[src/rtl/alu_pkg.sv]
`default_nettype none
// ============================================================================
// Module      : alu_pkg
// Description : Shared opcode constants, state encoding and small helpers
//               for the two-requester bitwise ALU arbiter.
// Revision    : 1.0 - initial release
// ============================================================================
package alu_pkg;

  // Opcode encoding seen on reqN_op
  localparam logic [1:0] OP_AND  = 2'b00;
  localparam logic [1:0] OP_OR   = 2'b01;
  localparam logic [1:0] OP_XOR  = 2'b10;
  localparam logic [1:0] OP_ANDN = 2'b11;

  // Controller states; IDLE is the reset state
  typedef enum logic [1:0] {
    ST_IDLE = 2'd0,
    ST_EXEC = 2'd1,
    ST_RESP = 2'd2
  } state_t;

  // Round-robin helper: the requester that should be favoured next
  function automatic logic next_ptr(input logic served_id);
    return ~served_id;
  endfunction

endpackage
`default_nettype wire

[src/rtl/logic_unit.sv]
`default_nettype none
// ============================================================================
// Module      : logic_unit
// Description : Purely combinational bitwise datapath shared by both
//               requesters (AND, OR, XOR, AND-NOT).
// Revision    : 1.0 - initial release
// ============================================================================
module logic_unit
  import alu_pkg::*;
#(
  parameter int WIDTH = 32
) (
  input  logic [1:0]       op,
  input  logic [WIDTH-1:0] a,
  input  logic [WIDTH-1:0] b,
  output logic [WIDTH-1:0] y
);

  // Decode the opcode into one of the four bitwise functions
  always_comb begin
    y = '0;
    case (op)
      OP_AND:  y = a & b;
      OP_OR:   y = a | b;
      OP_XOR:  y = a ^ b;
      OP_ANDN: y = a & ~b;
      default: y = '0;
    endcase
  end

endmodule
`default_nettype wire

[src/rtl/alu_arbiter.sv]
`default_nettype none
// ============================================================================
// Module      : alu_arbiter
// Description : Two-requester front end for a shared bitwise ALU. One
//               operation is accepted at a time (round-robin on contention),
//               executed for one cycle and held on the response port until
//               the consumer takes it.
// Revision    : 1.0 - initial release
// ============================================================================
module alu_arbiter
  import alu_pkg::*;
#(
  parameter int WIDTH = 32
) (
  input  logic             clk,
  input  logic             rst,
  // requester 0
  input  logic             req0_valid,
  output logic             req0_ready,
  input  logic [1:0]       req0_op,
  input  logic [WIDTH-1:0] req0_a,
  input  logic [WIDTH-1:0] req0_b,
  // requester 1
  input  logic             req1_valid,
  output logic             req1_ready,
  input  logic [1:0]       req1_op,
  input  logic [WIDTH-1:0] req1_a,
  input  logic [WIDTH-1:0] req1_b,
  // response
  output logic             rsp_valid,
  input  logic             rsp_ready,
  output logic             rsp_id,
  output logic [WIDTH-1:0] rsp_data,
  output logic             busy
);

  state_t           state;
  logic             ptr;
  logic [1:0]       cap_op;
  logic [WIDTH-1:0] cap_a;
  logic [WIDTH-1:0] cap_b;
  logic             cap_id;

  logic             grant_any;
  logic             grant_id;
  logic             take;
  logic [1:0]       sel_op;
  logic [WIDTH-1:0] sel_a;
  logic [WIDTH-1:0] sel_b;
  logic [WIDTH-1:0] lu_y;

  // Pick a winner: a lone requester always wins, contention goes to ptr
  always_comb begin
    grant_any = 1'b0;
    grant_id  = 1'b0;
    if (req0_valid && req1_valid) begin
      grant_any = 1'b1;
      grant_id  = ptr;
    end else if (req0_valid) begin
      grant_any = 1'b1;
      grant_id  = 1'b0;
    end else if (req1_valid) begin
      grant_any = 1'b1;
      grant_id  = 1'b1;
    end
  end

  // Ready only in IDLE and never while reset is held, so a transfer can
  // only ever happen from IDLE
  assign req0_ready = !rst && (state == ST_IDLE) && grant_any && !grant_id;
  assign req1_ready = !rst && (state == ST_IDLE) && grant_any &&  grant_id;
  assign take       = req0_ready | req1_ready;

  // Route the winning requester's operation toward the capture registers
  assign sel_op = grant_id ? req1_op : req0_op;
  assign sel_a  = grant_id ? req1_a  : req0_a;
  assign sel_b  = grant_id ? req1_b  : req0_b;

  // Single shared datapath works on the captured operands during EXEC
  logic_unit #(
    .WIDTH (WIDTH)
  ) u_logic_unit (
    .op (cap_op),
    .a  (cap_a),
    .b  (cap_b),
    .y  (lu_y)
  );

  // Controller: capture in IDLE, compute in EXEC, hold the result in RESP
  always_ff @(posedge clk or posedge rst) begin
    if (rst) begin
      state     <= ST_IDLE;
      ptr       <= 1'b0;
      cap_op    <= 2'b00;
      cap_a     <= '0;
      cap_b     <= '0;
      cap_id    <= 1'b0;
      rsp_valid <= 1'b0;
      rsp_id    <= 1'b0;
      rsp_data  <= '0;
      busy      <= 1'b0;
    end else begin
      case (state)
        ST_IDLE: begin
          if (take) begin
            cap_op <= sel_op;
            cap_a  <= sel_a;
            cap_b  <= sel_b;
            cap_id <= grant_id;
            busy   <= 1'b1;
            state  <= ST_EXEC;
          end
        end
        ST_EXEC: begin
          rsp_data  <= lu_y;
          rsp_id    <= cap_id;
          rsp_valid <= 1'b1;
          state     <= ST_RESP;
        end
        ST_RESP: begin
          // The pointer only moves once the response has really left
          if (rsp_ready) begin
            rsp_valid <= 1'b0;
            busy      <= 1'b0;
            ptr       <= next_ptr(cap_id);
            state     <= ST_IDLE;
          end
        end
        default: begin
          rsp_valid <= 1'b0;
          busy      <= 1'b0;
          state     <= ST_IDLE;
        end
      endcase
    end
  end

endmodule
`default_nettype wire

[config.mk]
export PLATFORM = asap7
export DESIGN_NAME = alu_arbiter
export DESIGN_NICKNAME = d
export VERILOG_FILES = /design/src/rtl/alu_pkg.sv /design/src/rtl/logic_unit.sv /design/src/rtl/alu_arbiter.sv
export SDC_FILE = /design/constraint.sdc
export NUM_CORES = 1
export LEC_CHECK = 0
export BUFFER_PORTS_ARGS = -buffer_cell BUFx4_ASAP7_75t_R
export CORE_MARGIN = 1.2
export CORE_UTILIZATION = 58
export CORNER = TC
export DETAILED_ROUTE_END_ITERATION = 16
export HOLD_SLACK_MARGIN = 12.0
export PLACE_DENSITY_LB_ADDON = 0.1
export SLEW_MARGIN = 5
export SYNTH_ARGS = -nofsm -noshare
export SYNTH_HDL_FRONTEND = slang
export SYNTH_SLANG_ARGS = --single-unit
[constraint.sdc]
# times in ps, capacitances in fF
create_clock -name clk -period 1400 [get_ports clk]
set_input_delay 350 -clock clk [delete_from_list [all_inputs] [get_ports clk]]
set_output_delay 350 -clock clk [all_outputs]
set_load 2 [all_outputs]
==> results.sh, run 1 <==
export IMPL_drt_pass1_iterations=4
export IMPL_cts_made_buffers=9
export IMPL_via_count=6164
export IMPL_die_h_um=14.0
export IMPL_drc_errors=0
export IMPL_cts_sink_count=105
export IMPL_drt_iter0_drc=171
export IMPL_ys_warn_count=1
export IMPL_grt_pass1_vias=6005
export IMPL_grt_start_max_net_pins=72
export IMPL_cts_hold_buf=0
export IMPL_cts_resized=0
export IMPL_use_m3_pct=22.8
export IMPL_fillers=656
export IMPL_num_antenna_cells=0
export IMPL_cts_tree="built"
export IMPL_core_area_um2=131
export IMPL_dp_cells=825
export IMPL_finalNetCount=889
export IMPL_grtUsageTotal_pct=11.7
export IMPL_top_usage_layer="M2"
export IMPL_regArea_um2=39.8
export IMPL_finalSetupViolations=0
export IMPL_synth_top_cells_by_area="DFFASRHQNx1 (51%), AO222x2 (15%), OAI21x1 (8.9%)"
export IMPL_rrSetupSlack_ps=1038
export IMPL_ys_seq_area_share_pct=50.6
export IMPL_startpoint_type="input port"
export IMPL_min_period_ps=1018
export IMPL_p_leak_nw=67.4
export IMPL_path_max_fanout=68
export IMPL_portBuffers=173
export IMPL_routed_wl_um=1870
export IMPL_postCtsSetupBuffers=0
export IMPL_syn_area_um2=78.6
export IMPL_grt_pass1_wl_um=2930
export IMPL_slew_violations=0
export IMPL_cpPeakStageDelay_ps=120
export IMPL_yosys_area_top_type="DFFASRHQNx1"
export IMPL_period_share_pct=72.7
export IMPL_synth_most_common_cell="INVx1"
export IMPL_worstPathRequired_ps=1050
export IMPL_antenna_left=0
export IMPL_syn_to_final_growth_pct=29.3
export IMPL_multi_input_area_um2=30.2
export IMPL_holdWs_ps=55.2
export IMPL_synth_top_area_share_pct=50.6
export IMPL_die_area_um2=197
export IMPL_slew_limit_headroom_pct=14.1
export IMPL_cts_reportedPaths_clkPinSlew_ps=29
export IMPL_viasPerCell=7.33
export IMPL_ys_ff_latch=105
export IMPL_fmax_mhz=982
export IMPL_gp_congestion=0.547
export IMPL_ctsHtreeMaxLevel=3
export IMPL_clockBufferDepth=2
export IMPL_fp_row_count=42
export IMPL_cp_cell_sequence="BUFx4 > INVx3 > AND3x2 > AND3x2 > BUFx4"
export IMPL_worstMarginPinSlew_ps=275
export IMPL_arrival_ps=668
export IMPL_skew_ps=5.23
export IMPL_holdCritPathClass="register to register"
export IMPL_initial_core_util_pct=60.0
export IMPL_crit_type="input port to primary output"
export IMPL_vdd_drop_max_mv=1.60
export IMPL_clock_latency_ps=67
export IMPL_crit_buf_inv=3
export IMPL_cts_root_buf="BUFx4"
export IMPL_final_cells=841
export IMPL_power_density_mw_per_mm2=4380
export IMPL_async_flop_share_pct=100
export IMPL_status="finished, final reports clean"
export IMPL_gr_total_overflow=0
export IMPL_grt_util_m4_pct=4.03
export IMPL_crit_slowest_cell="AND3x2"
export IMPL_crit_family="simple AND/OR/NAND/NOR gates"
export IMPL_rsz0062_at_grt="false"
export IMPL_fin_setup_tns_ps=0
export IMPL_routedWlPerCell_um=2.22
export IMPL_cap_violations=0
export IMPL_synth_flop_cell="DFFASRHQNx1"
export IMPL_use_m2_pct=24.5
export IMPL_drive_above_1_share_pct=36.1
export IMPL_io_pins=174
export IMPL_hold_violations=0
export IMPL_die_width_um=14.0
export IMPL_dp_hpwl_um=1340
export IMPL_end_kind="primary output"
export IMPL_ys_types=22
export IMPL_power_total_mw=0.445
export IMPL_netlist_instances=498
export IMPL_syn_mean_instance_area_um2=0.158
export IMPL_synth_commonest_cells="INVx1 (107), DFFASRHQNx1 (105), AO222x2 (66), OAI21x1 (60), OR3x1 (35)"
[worst register-to-register path: stages, from the launching register on]
cell and delay, ps:
DFFASRHQNx1 84, AND3x2 45, OA211x2 120, AO222x2 93
[sequential cells by signal, indices dropped and copies added (netlist names)]
signal	count
cap_b	32
ptr	1
cap_op	2
rsp_id	1
busy	1
cap_id	1
rsp_valid	1
state	2
rsp_data	32
cap_a	32
[power by group]
part | switching, mW | internal (mW)
Clock | 0.0289 | 0.0217
Combinational | 0.0901 | 0.110
Sequential | 0.0480 | 0.146
[stage by stage]
| step | util, % | setup slack, ps | cell area [µm²] |
|---|---|---|---|
| 5_1_grt | 77.5 | 368 | 102 |
| 3_3_place_gp | 76.1 | 384 | 99.8 |
| 2_1_floorplan | - | 461 | 83.1 |
| 4_1_cts | 77.5 | 382 | 102 |
| 6_report | 77.5 | 382 | 102 |
| 3_5_place_dp | 76.1 | 384 | 99.8 |
[cell type report]
class,instances,share of cell area (%)
Multi-Input combinational cell,246,29.7
Clock inverter,3,0.244
Inverter,108,4.68
Sequential cell,105,39.2
Clock buffer,13,1.55
Tie cell,105,4.52
Timing Repair Buffer,177,17.7
Tap cell,84,2.41
[cells in the final DEF, fill, tap and decap left out, types with 3 or more instances in the layout]
| cell | count |
|---|---|
| TIEHIx1 | 105 |
| NAND2x1 | 3 |
| OAI21x1 | 60 |
| BUFx4 | 182 |
| BUFx3 | 4 |
| OA21x2 | 8 |
| DFFASRHQNx1 | 105 |
| AND4x1 | 26 |
| AO222x2 | 66 |
| OR3x1 | 35 |
| AO21x1 | 33 |
| AOI211x1 | 6 |
| INVx1 | 107 |
[final timing paths]
path | from | depth (start not counted) | end
setup / recovery | rst | 5 | req1_ready
hold / removal | rsp_data[26] | 1 | rsp_data[26]
setup reg to reg | state[1] | 3 | cap_a[11]
hold reg to reg | rsp_data[26] | 1 | rsp_data[26]
max in group asynchronous | rst | 3 | cap_a[10]
min in group asynchronous | rst | 2 | cap_op[1]
[logic make-up (layout without fill, tap and decap cells)]
| kind of cell | Yosys count | count (layout) | share of synthesized area, % |
|---|---|---|---|
| compound gates | 176 | 176 | 30.1 |
| buf+inv | 146 | 301 | 10.9 |
| flops | 105 | 105 | 50.6 |
| simple gates | 70 | 70 | 8.31 |
| other cells | 1 | 105 | 0.0556 |
[metal layers]
metal  part of all wire, %  routed length [µm]
M4                      14                 268
M6                       0                   0
M5                     8.3                 154
M2                      30                 556
M7                       0                   0
M3                      47                 886
Power figures use the tool's default switching activity.
==> inputs of run 2 (changes only) <==
--- a/config.mk
+++ b/config.mk
@@ -7,7 +7,7 @@
 export LEC_CHECK = 0
 export BUFFER_PORTS_ARGS = -buffer_cell BUFx4_ASAP7_75t_R
 export CORE_MARGIN = 1.2
-export CORE_UTILIZATION = 58
+export CORE_UTILIZATION = 54
 export CORNER = TC
 export DETAILED_ROUTE_END_ITERATION = 16
 export HOLD_SLACK_MARGIN = 12.0
==> constraint.sdc (replaced) <==
# times in ps, capacitances in fF
create_clock -name clk -period 1010 [get_ports clk]
set_input_delay 252.5 -clock clk [delete_from_list [all_inputs] [get_ports clk]]
set_output_delay 252.5 -clock clk [all_outputs]
set_load 2 [all_outputs]
==> results.sh, run 2 (synthesized netlist as in run 1, its figures left out) <==
export IMPL_status="finished, final reports clean"
export IMPL_fin_setup_tns_ps=0
export IMPL_hold_violations=0
export IMPL_finalSetupViolations=0
export IMPL_setup_ws_ps=183
export IMPL_routedWlPerCell_um=2.22
export IMPL_fmax_mhz=1210
export IMPL_cts_made_buffers=9
export IMPL_switchingPower_mw=0.230
export IMPL_utilization_pct=71.6
export IMPL_switching_share_pct=37.3
export IMPL_routed_wl_um=1880
export IMPL_rrSetupSlack_ps=650
export IMPL_skew_ps=5.71
export IMPL_clock_latency_ps=68
export IMPL_antenna_left=0
export IMPL_cts_hold_buf=0
export IMPL_cts_resized=0
export IMPL_vdd_drop_max_mv=1.38
export IMPL_final_common_cell="BUFx4"
export IMPL_internal_power_mw=0.386
export IMPL_slew_violations=0
export IMPL_slew_limit_headroom_pct=27.9
export IMPL_startpoint_type="input port"
export IMPL_portBuffers=173
export IMPL_drc_errors=0
export IMPL_syn_to_final_growth_pct=29.7
export IMPL_drt_iter0_drc=195
export IMPL_grt_start_max_net_pins=69
export IMPL_cp_cell_sequence="BUFx4 > INVx3 > AND3x2 > OA211x2 > BUFx3 > BUFx4"
export IMPL_cap_violations=0
export IMPL_gp_congestion=0.549
export IMPL_cpPeakStageDelay_ps=78
export IMPL_crit_type="input port to primary output"
export IMPL_worstPathRequired_ps=758
export IMPL_grtUsageTotal_pct=10.9
export IMPL_worstMarginPinSlew_ps=231
export IMPL_num_antenna_cells=0
export IMPL_p_leak_nw=67.8
export IMPL_min_period_ps=827
export IMPL_reg_top3="cap_a (32), cap_b (32), rsp_data (32)"
export IMPL_cts_sink_count=105
export IMPL_grt_pass1_wl_um=2960
export IMPL_comb_power_share_pct=44.7
export IMPL_pwr_share_seq_pct=43.9
export IMPL_drive_above_1_share_pct=36.3
export IMPL_clock_power_share_pct=11.3
export IMPL_via_count=6248
export IMPL_period_share_pct=81.8
export IMPL_clockBufferDepth=2
export IMPL_initial_core_util_pct=55.2
export IMPL_holdCritPathClass="register to register"
export IMPL_power_density_mw_per_mm2=6040
export IMPL_grt_pass1_vias=6076
export IMPL_ctsHtreeMaxLevel=3
export IMPL_crit_buf_inv=4
export IMPL_cts_reportedPaths_clkPinSlew_ps=27
export IMPL_finalNetCount=892
export IMPL_die_width_um=14.5
export IMPL_cts_tree="built"
export IMPL_path_max_fanout=67
export IMPL_layout_common_cells="BUFx4 (182), INVx1 (107), DFFASRHQNx1 (105), TIEHIx1 (105), AO222x2 (66)"
export IMPL_core_area_um2=142
export IMPL_rsz0062_at_grt="false"
export IMPL_arrival_ps=574
export IMPL_gr_total_overflow=0
export IMPL_die_area_um2=209
export IMPL_io_pins=174
export IMPL_end_kind="primary output"
export IMPL_pre_cts_slack_ps=187
export IMPL_postCtsSetupBuffers=0
export IMPL_die_h_um=14.5
export IMPL_drt_pass1_iterations=4
export IMPL_crit_family="buffers and inverters"
export IMPL_crit_slowest_cell="BUFx3"
export IMPL_fp_row_count=44
export IMPL_dp_hpwl_um=1330
export IMPL_cpMostUsedCell="BUFx4"
export IMPL_viasPerCell=7.37
export IMPL_cts_root_buf="BUFx4"
==> run 2: cell count changes in the layout (fill, tap and decap cells not counted) <==
cell | previous run | this run
BUFx3 | 4 | 7
INVx4 | 2 | 0
BUFx2 | 1 | 3
==> run 2: metal layers <==
layer | global-route usage [%] | wire length, µm
M7 | 0 | 0
M6 | 0 | 0
M5 | 5.47 | 129
M4 | 3.33 | 239
M3 | 21.2 | 915
M2 | 23.9 | 599
==> run 2: path summary, 6_finish.rpt <==
kind	cells past startpoint	start	endpoint
min in group asynchronous	2	rst	rsp_data[8]
worst min-delay path	1	rsp_data[31]	rsp_data[31]
worst min register to register	1	rsp_data[31]	rsp_data[31]
worst max-delay path	6	rst	req0_ready
max in group asynchronous	3	rst	rsp_data[27]
worst max register to register	4	state[1]	cap_b[28]
==> run 2: area by class of cell <==
class,instances,area [µm²]
Timing Repair Buffer,180,18.3
Tie cell,105,4.59
Inverter,108,4.75
Tap cell,88,2.57
Clock buffer,15,1.72
Fill cell,762,40.5
Sequential cell,105,39.8
Multi-Input combinational cell,246,30.2
Clock inverter,1,0.0729
==> run 2: through the flow <==
step	std cells	area (µm²)	total power [mW]	hold slack [ps]
5_1_grt	848	102	0.638	57.4
4_1_cts	848	102	0.616	55.8
2_1_floorplan	602	83.1	0.478	54.8
3_3_place_gp	832	100	0.543	56.5
3_5_place_dp	832	100	0.549	57.1
6_report	848	102	0.616	55.5
==> run 2: power groups by stage <==
| stage | combinational, mW | clock, mW | sequential [mW] |
|---|---|---|---|
| floorplan | 0.216 | 0 | 0.262 |
| global placement | 0.271 | 0 | 0.272 |
| detailed placement | 0.275 | 0 | 0.274 |
| CTS | 0.276 | 0.0698 | 0.270 |
| global route | 0.289 | 0.0734 | 0.275 |
| finish | 0.275 | 0.0699 | 0.271 |
==> inputs of run 3 (changes only) <==
--- a/config.mk
+++ b/config.mk
@@ -5,9 +5,10 @@
 export SDC_FILE = /design/constraint.sdc
 export NUM_CORES = 1
 export LEC_CHECK = 0
+export ABC_AREA = 1
 export BUFFER_PORTS_ARGS = -buffer_cell BUFx4_ASAP7_75t_R
 export CORE_MARGIN = 1.2
-export CORE_UTILIZATION = 54
+export CORE_UTILIZATION = 52
 export CORNER = TC
 export DETAILED_ROUTE_END_ITERATION = 16
 export HOLD_SLACK_MARGIN = 12.0
==> constraint.sdc (replaced) <==
# times in ps, capacitances in fF
create_clock -name clk -period 740 [get_ports clk]
set_input_delay 185 -clock clk [delete_from_list [all_inputs] [get_ports clk]]
set_output_delay 185 -clock clk [all_outputs]
set_load 2 [all_outputs]
==> results.sh, run 3 <==
export IMPL_grt_util_m4_pct=2.73
export IMPL_clockBufferDepth=2
export IMPL_synth_flop_cell="DFFASRHQNx1"
export IMPL_final_common_cell="INVx1"
export IMPL_io_pins=174
export IMPL_hold_violations=0
export IMPL_path_max_fanout=31
export IMPL_drive_above_1_share_pct=17.4
export IMPL_dpl_instance_area_um2=142
export IMPL_synth_most_common_cell="INVx1"
export IMPL_cts_hold_buf=0
export IMPL_vdd_drop_max_mv=2.18
export IMPL_viasPerCell=6.51
export IMPL_grt_start_max_net_pins=77
export IMPL_syn_mean_instance_area_um2=0.122
export IMPL_cp_cell_sequence="BUFx4 > INVx3 > NAND3x2 > NOR2x2 > AND2x2 > BUFx4"
export IMPL_crit_type="input port to primary output"
export IMPL_synth_commonest_cells="INVx1 (269), OAI21x1 (166), AOI21x1 (162), DFFASRHQNx1 (105), NAND2x1 (69)"
export IMPL_drt_pass1_iterations=4
export IMPL_finalSetupViolations=0
export IMPL_syn_to_final_growth_pct=18.6
export IMPL_power_density_mw_per_mm2=6680
export IMPL_dp_hpwl_um=1730
export IMPL_cpMostUsedCell="BUFx4"
export IMPL_crit_slowest_cell="NAND3x2"
export IMPL_yosys_area_top_type="DFFASRHQNx1"
export IMPL_use_m3_pct=20.3
export IMPL_cts_resized=0
export IMPL_ys_types=19
export IMPL_arrival_ps=364
export IMPL_use_m2_pct=23.5
export IMPL_postCtsSetupBuffers=0
export IMPL_num_antenna_cells=0
export IMPL_utilization_pct=63.7
export IMPL_ctsHtreeMaxLevel=3
export IMPL_slew_limit_headroom_pct=20.2
export IMPL_period_share_pct=74.2
export IMPL_drc_errors=0
export IMPL_netlist_instances=996
export IMPL_cap_violations=0
export IMPL_fin_setup_tns_ps=0
export IMPL_initial_core_util_pct=53.7
export IMPL_ys_warn_count=1
export IMPL_cpPeakStageDelay_ps=39
export IMPL_synth_top_cells_by_area="DFFASRHQNx1 (33%), OAI21x1 (16%), AOI21x1 (16%)"
export IMPL_power_total_mw=0.959
export IMPL_pre_cts_slack_ps=193
export IMPL_via_count=8707
export IMPL_grtUsageTotal_pct=10.1
export IMPL_antenna_left=0
export IMPL_synth_top_area_share_pct=32.9
export IMPL_finalNetCount=1359
export IMPL_holdWs_ps=65.5
export IMPL_worstPathRequired_ps=555
export IMPL_routed_wl_um=2480
export IMPL_startpoint_type="input port"
export IMPL_grt_pass1_vias=8497
export IMPL_cts_made_buffers=9
export IMPL_crit_buf_inv=3
export IMPL_holdCritPathClass="register to register"
export IMPL_end_kind="primary output"
export IMPL_final_area_um2=144
export IMPL_top_usage_layer="M2"
export IMPL_fillers=1345
export IMPL_syn_area_um2=121
export IMPL_rsz0062_at_grt="false"
export IMPL_ys_ff_latch=105
export IMPL_reg_top3="cap_a (32), cap_b (32), rsp_data (32)"
export IMPL_gr_total_overflow=0
export IMPL_core_area_um2=225
export IMPL_p_leak_nw=88.7
export IMPL_min_period_ps=549
export IMPL_fmax_mhz=1820
export IMPL_setup_ws_ps=191
export IMPL_slew_violations=0
export IMPL_dp_cells=1321
export IMPL_grt_pass1_wl_um=4100
export IMPL_cts_reportedPaths_clkPinSlew_ps=29
export IMPL_async_flop_share_pct=100
export IMPL_worstMarginPinSlew_ps=255
export IMPL_ys_seq_area_share_pct=32.9
export IMPL_die_area_um2=312
export IMPL_cts_root_buf="BUFx4"
export IMPL_gp_congestion=0.540
export IMPL_clock_latency_ps=66
export IMPL_cts_tree="built"
export IMPL_skew_ps=4.59
export IMPL_final_cells=1337
export IMPL_cts_sink_count=105
export IMPL_portBuffers=173
export IMPL_drt_iter0_drc=135
export IMPL_die_h_um=17.7
export IMPL_fp_row_count=55
export IMPL_layout_common_cells="INVx1 (268), BUFx4 (182), OAI21x1 (166)"
export IMPL_routedWlPerCell_um=1.86
export IMPL_crit_family="simple AND/OR/NAND/NOR gates"
export IMPL_status="finished, final reports clean"
export IMPL_die_width_um=17.7
[run 3: cell count changes after synthesis, moves of 28 or more]
cell and delta:
NOR2x1 +66, AOI21x1 +160, BUFx2 +34, AO222x2 -66
INVx1 +162, OAI21x1 +106, AOI211x1 +60, NAND2x1 +66
OR3x1 -35, AO21x1 -28
[run 3: area by class of cell]
class / instances / area (µm²) / share of cell area, %
tie cells: 105 / 4.59 / 3.20
clock buffers: 15 / 1.79 / 1.25
repair buffers: 187 / 19.0 / 13.2
clock inverters: 1 / 0.0729 / 0.0508
well taps: 110 / 3.21 / 2.23
inverters: 272 / 12.0 / 8.36
flip-flops and latches: 105 / 39.8 / 27.7
multi-input cells: 542 / 63.1 / 43.9
[run 3: final timing paths]
kind | from | to | slack, ps | depth (start not counted)
setup / recovery | rst | req0_ready | 191 | 6
hold / removal | cap_id | cap_id | 65 | 1
setup reg to reg | ptr | cap_a[6] | 329 | 5
hold reg to reg | cap_id | cap_id | 65 | 1
max in group asynchronous | rst | rsp_data[6] | 434 | 3
min in group asynchronous | rst | rsp_data[13] | 139 | 2
[run 3: cell families (layout without fill, tap and decap cells)]
group,after synthesis,count (layout),share of synthesized area (%)
AO/OA/AOI/OAI,399,399,41.5
buffers and inverters,348,475,15.0
flip-flops,105,105,32.9
other,1,105,0.0361
AND/OR/NAND/NOR,143,143,10.6
[run 3: power by group]
| part | switching [mW] | leakage, nW | internal [mW] |
|---|---|---|---|
| Sequential | 0.0746 | 17.6 | 0.262 |
| Clock | 0.0546 | 2.31 | 0.0444 |
| Combinational | 0.332 | 68.8 | 0.191 |
[run 3: per-layer routing]
layer	wire length, µm	vias to the layer above
M7	0	-
M6	0	0
M5	98	0
M4	258	95
M3	1200	497
M2	924	4661
M1	-	3454
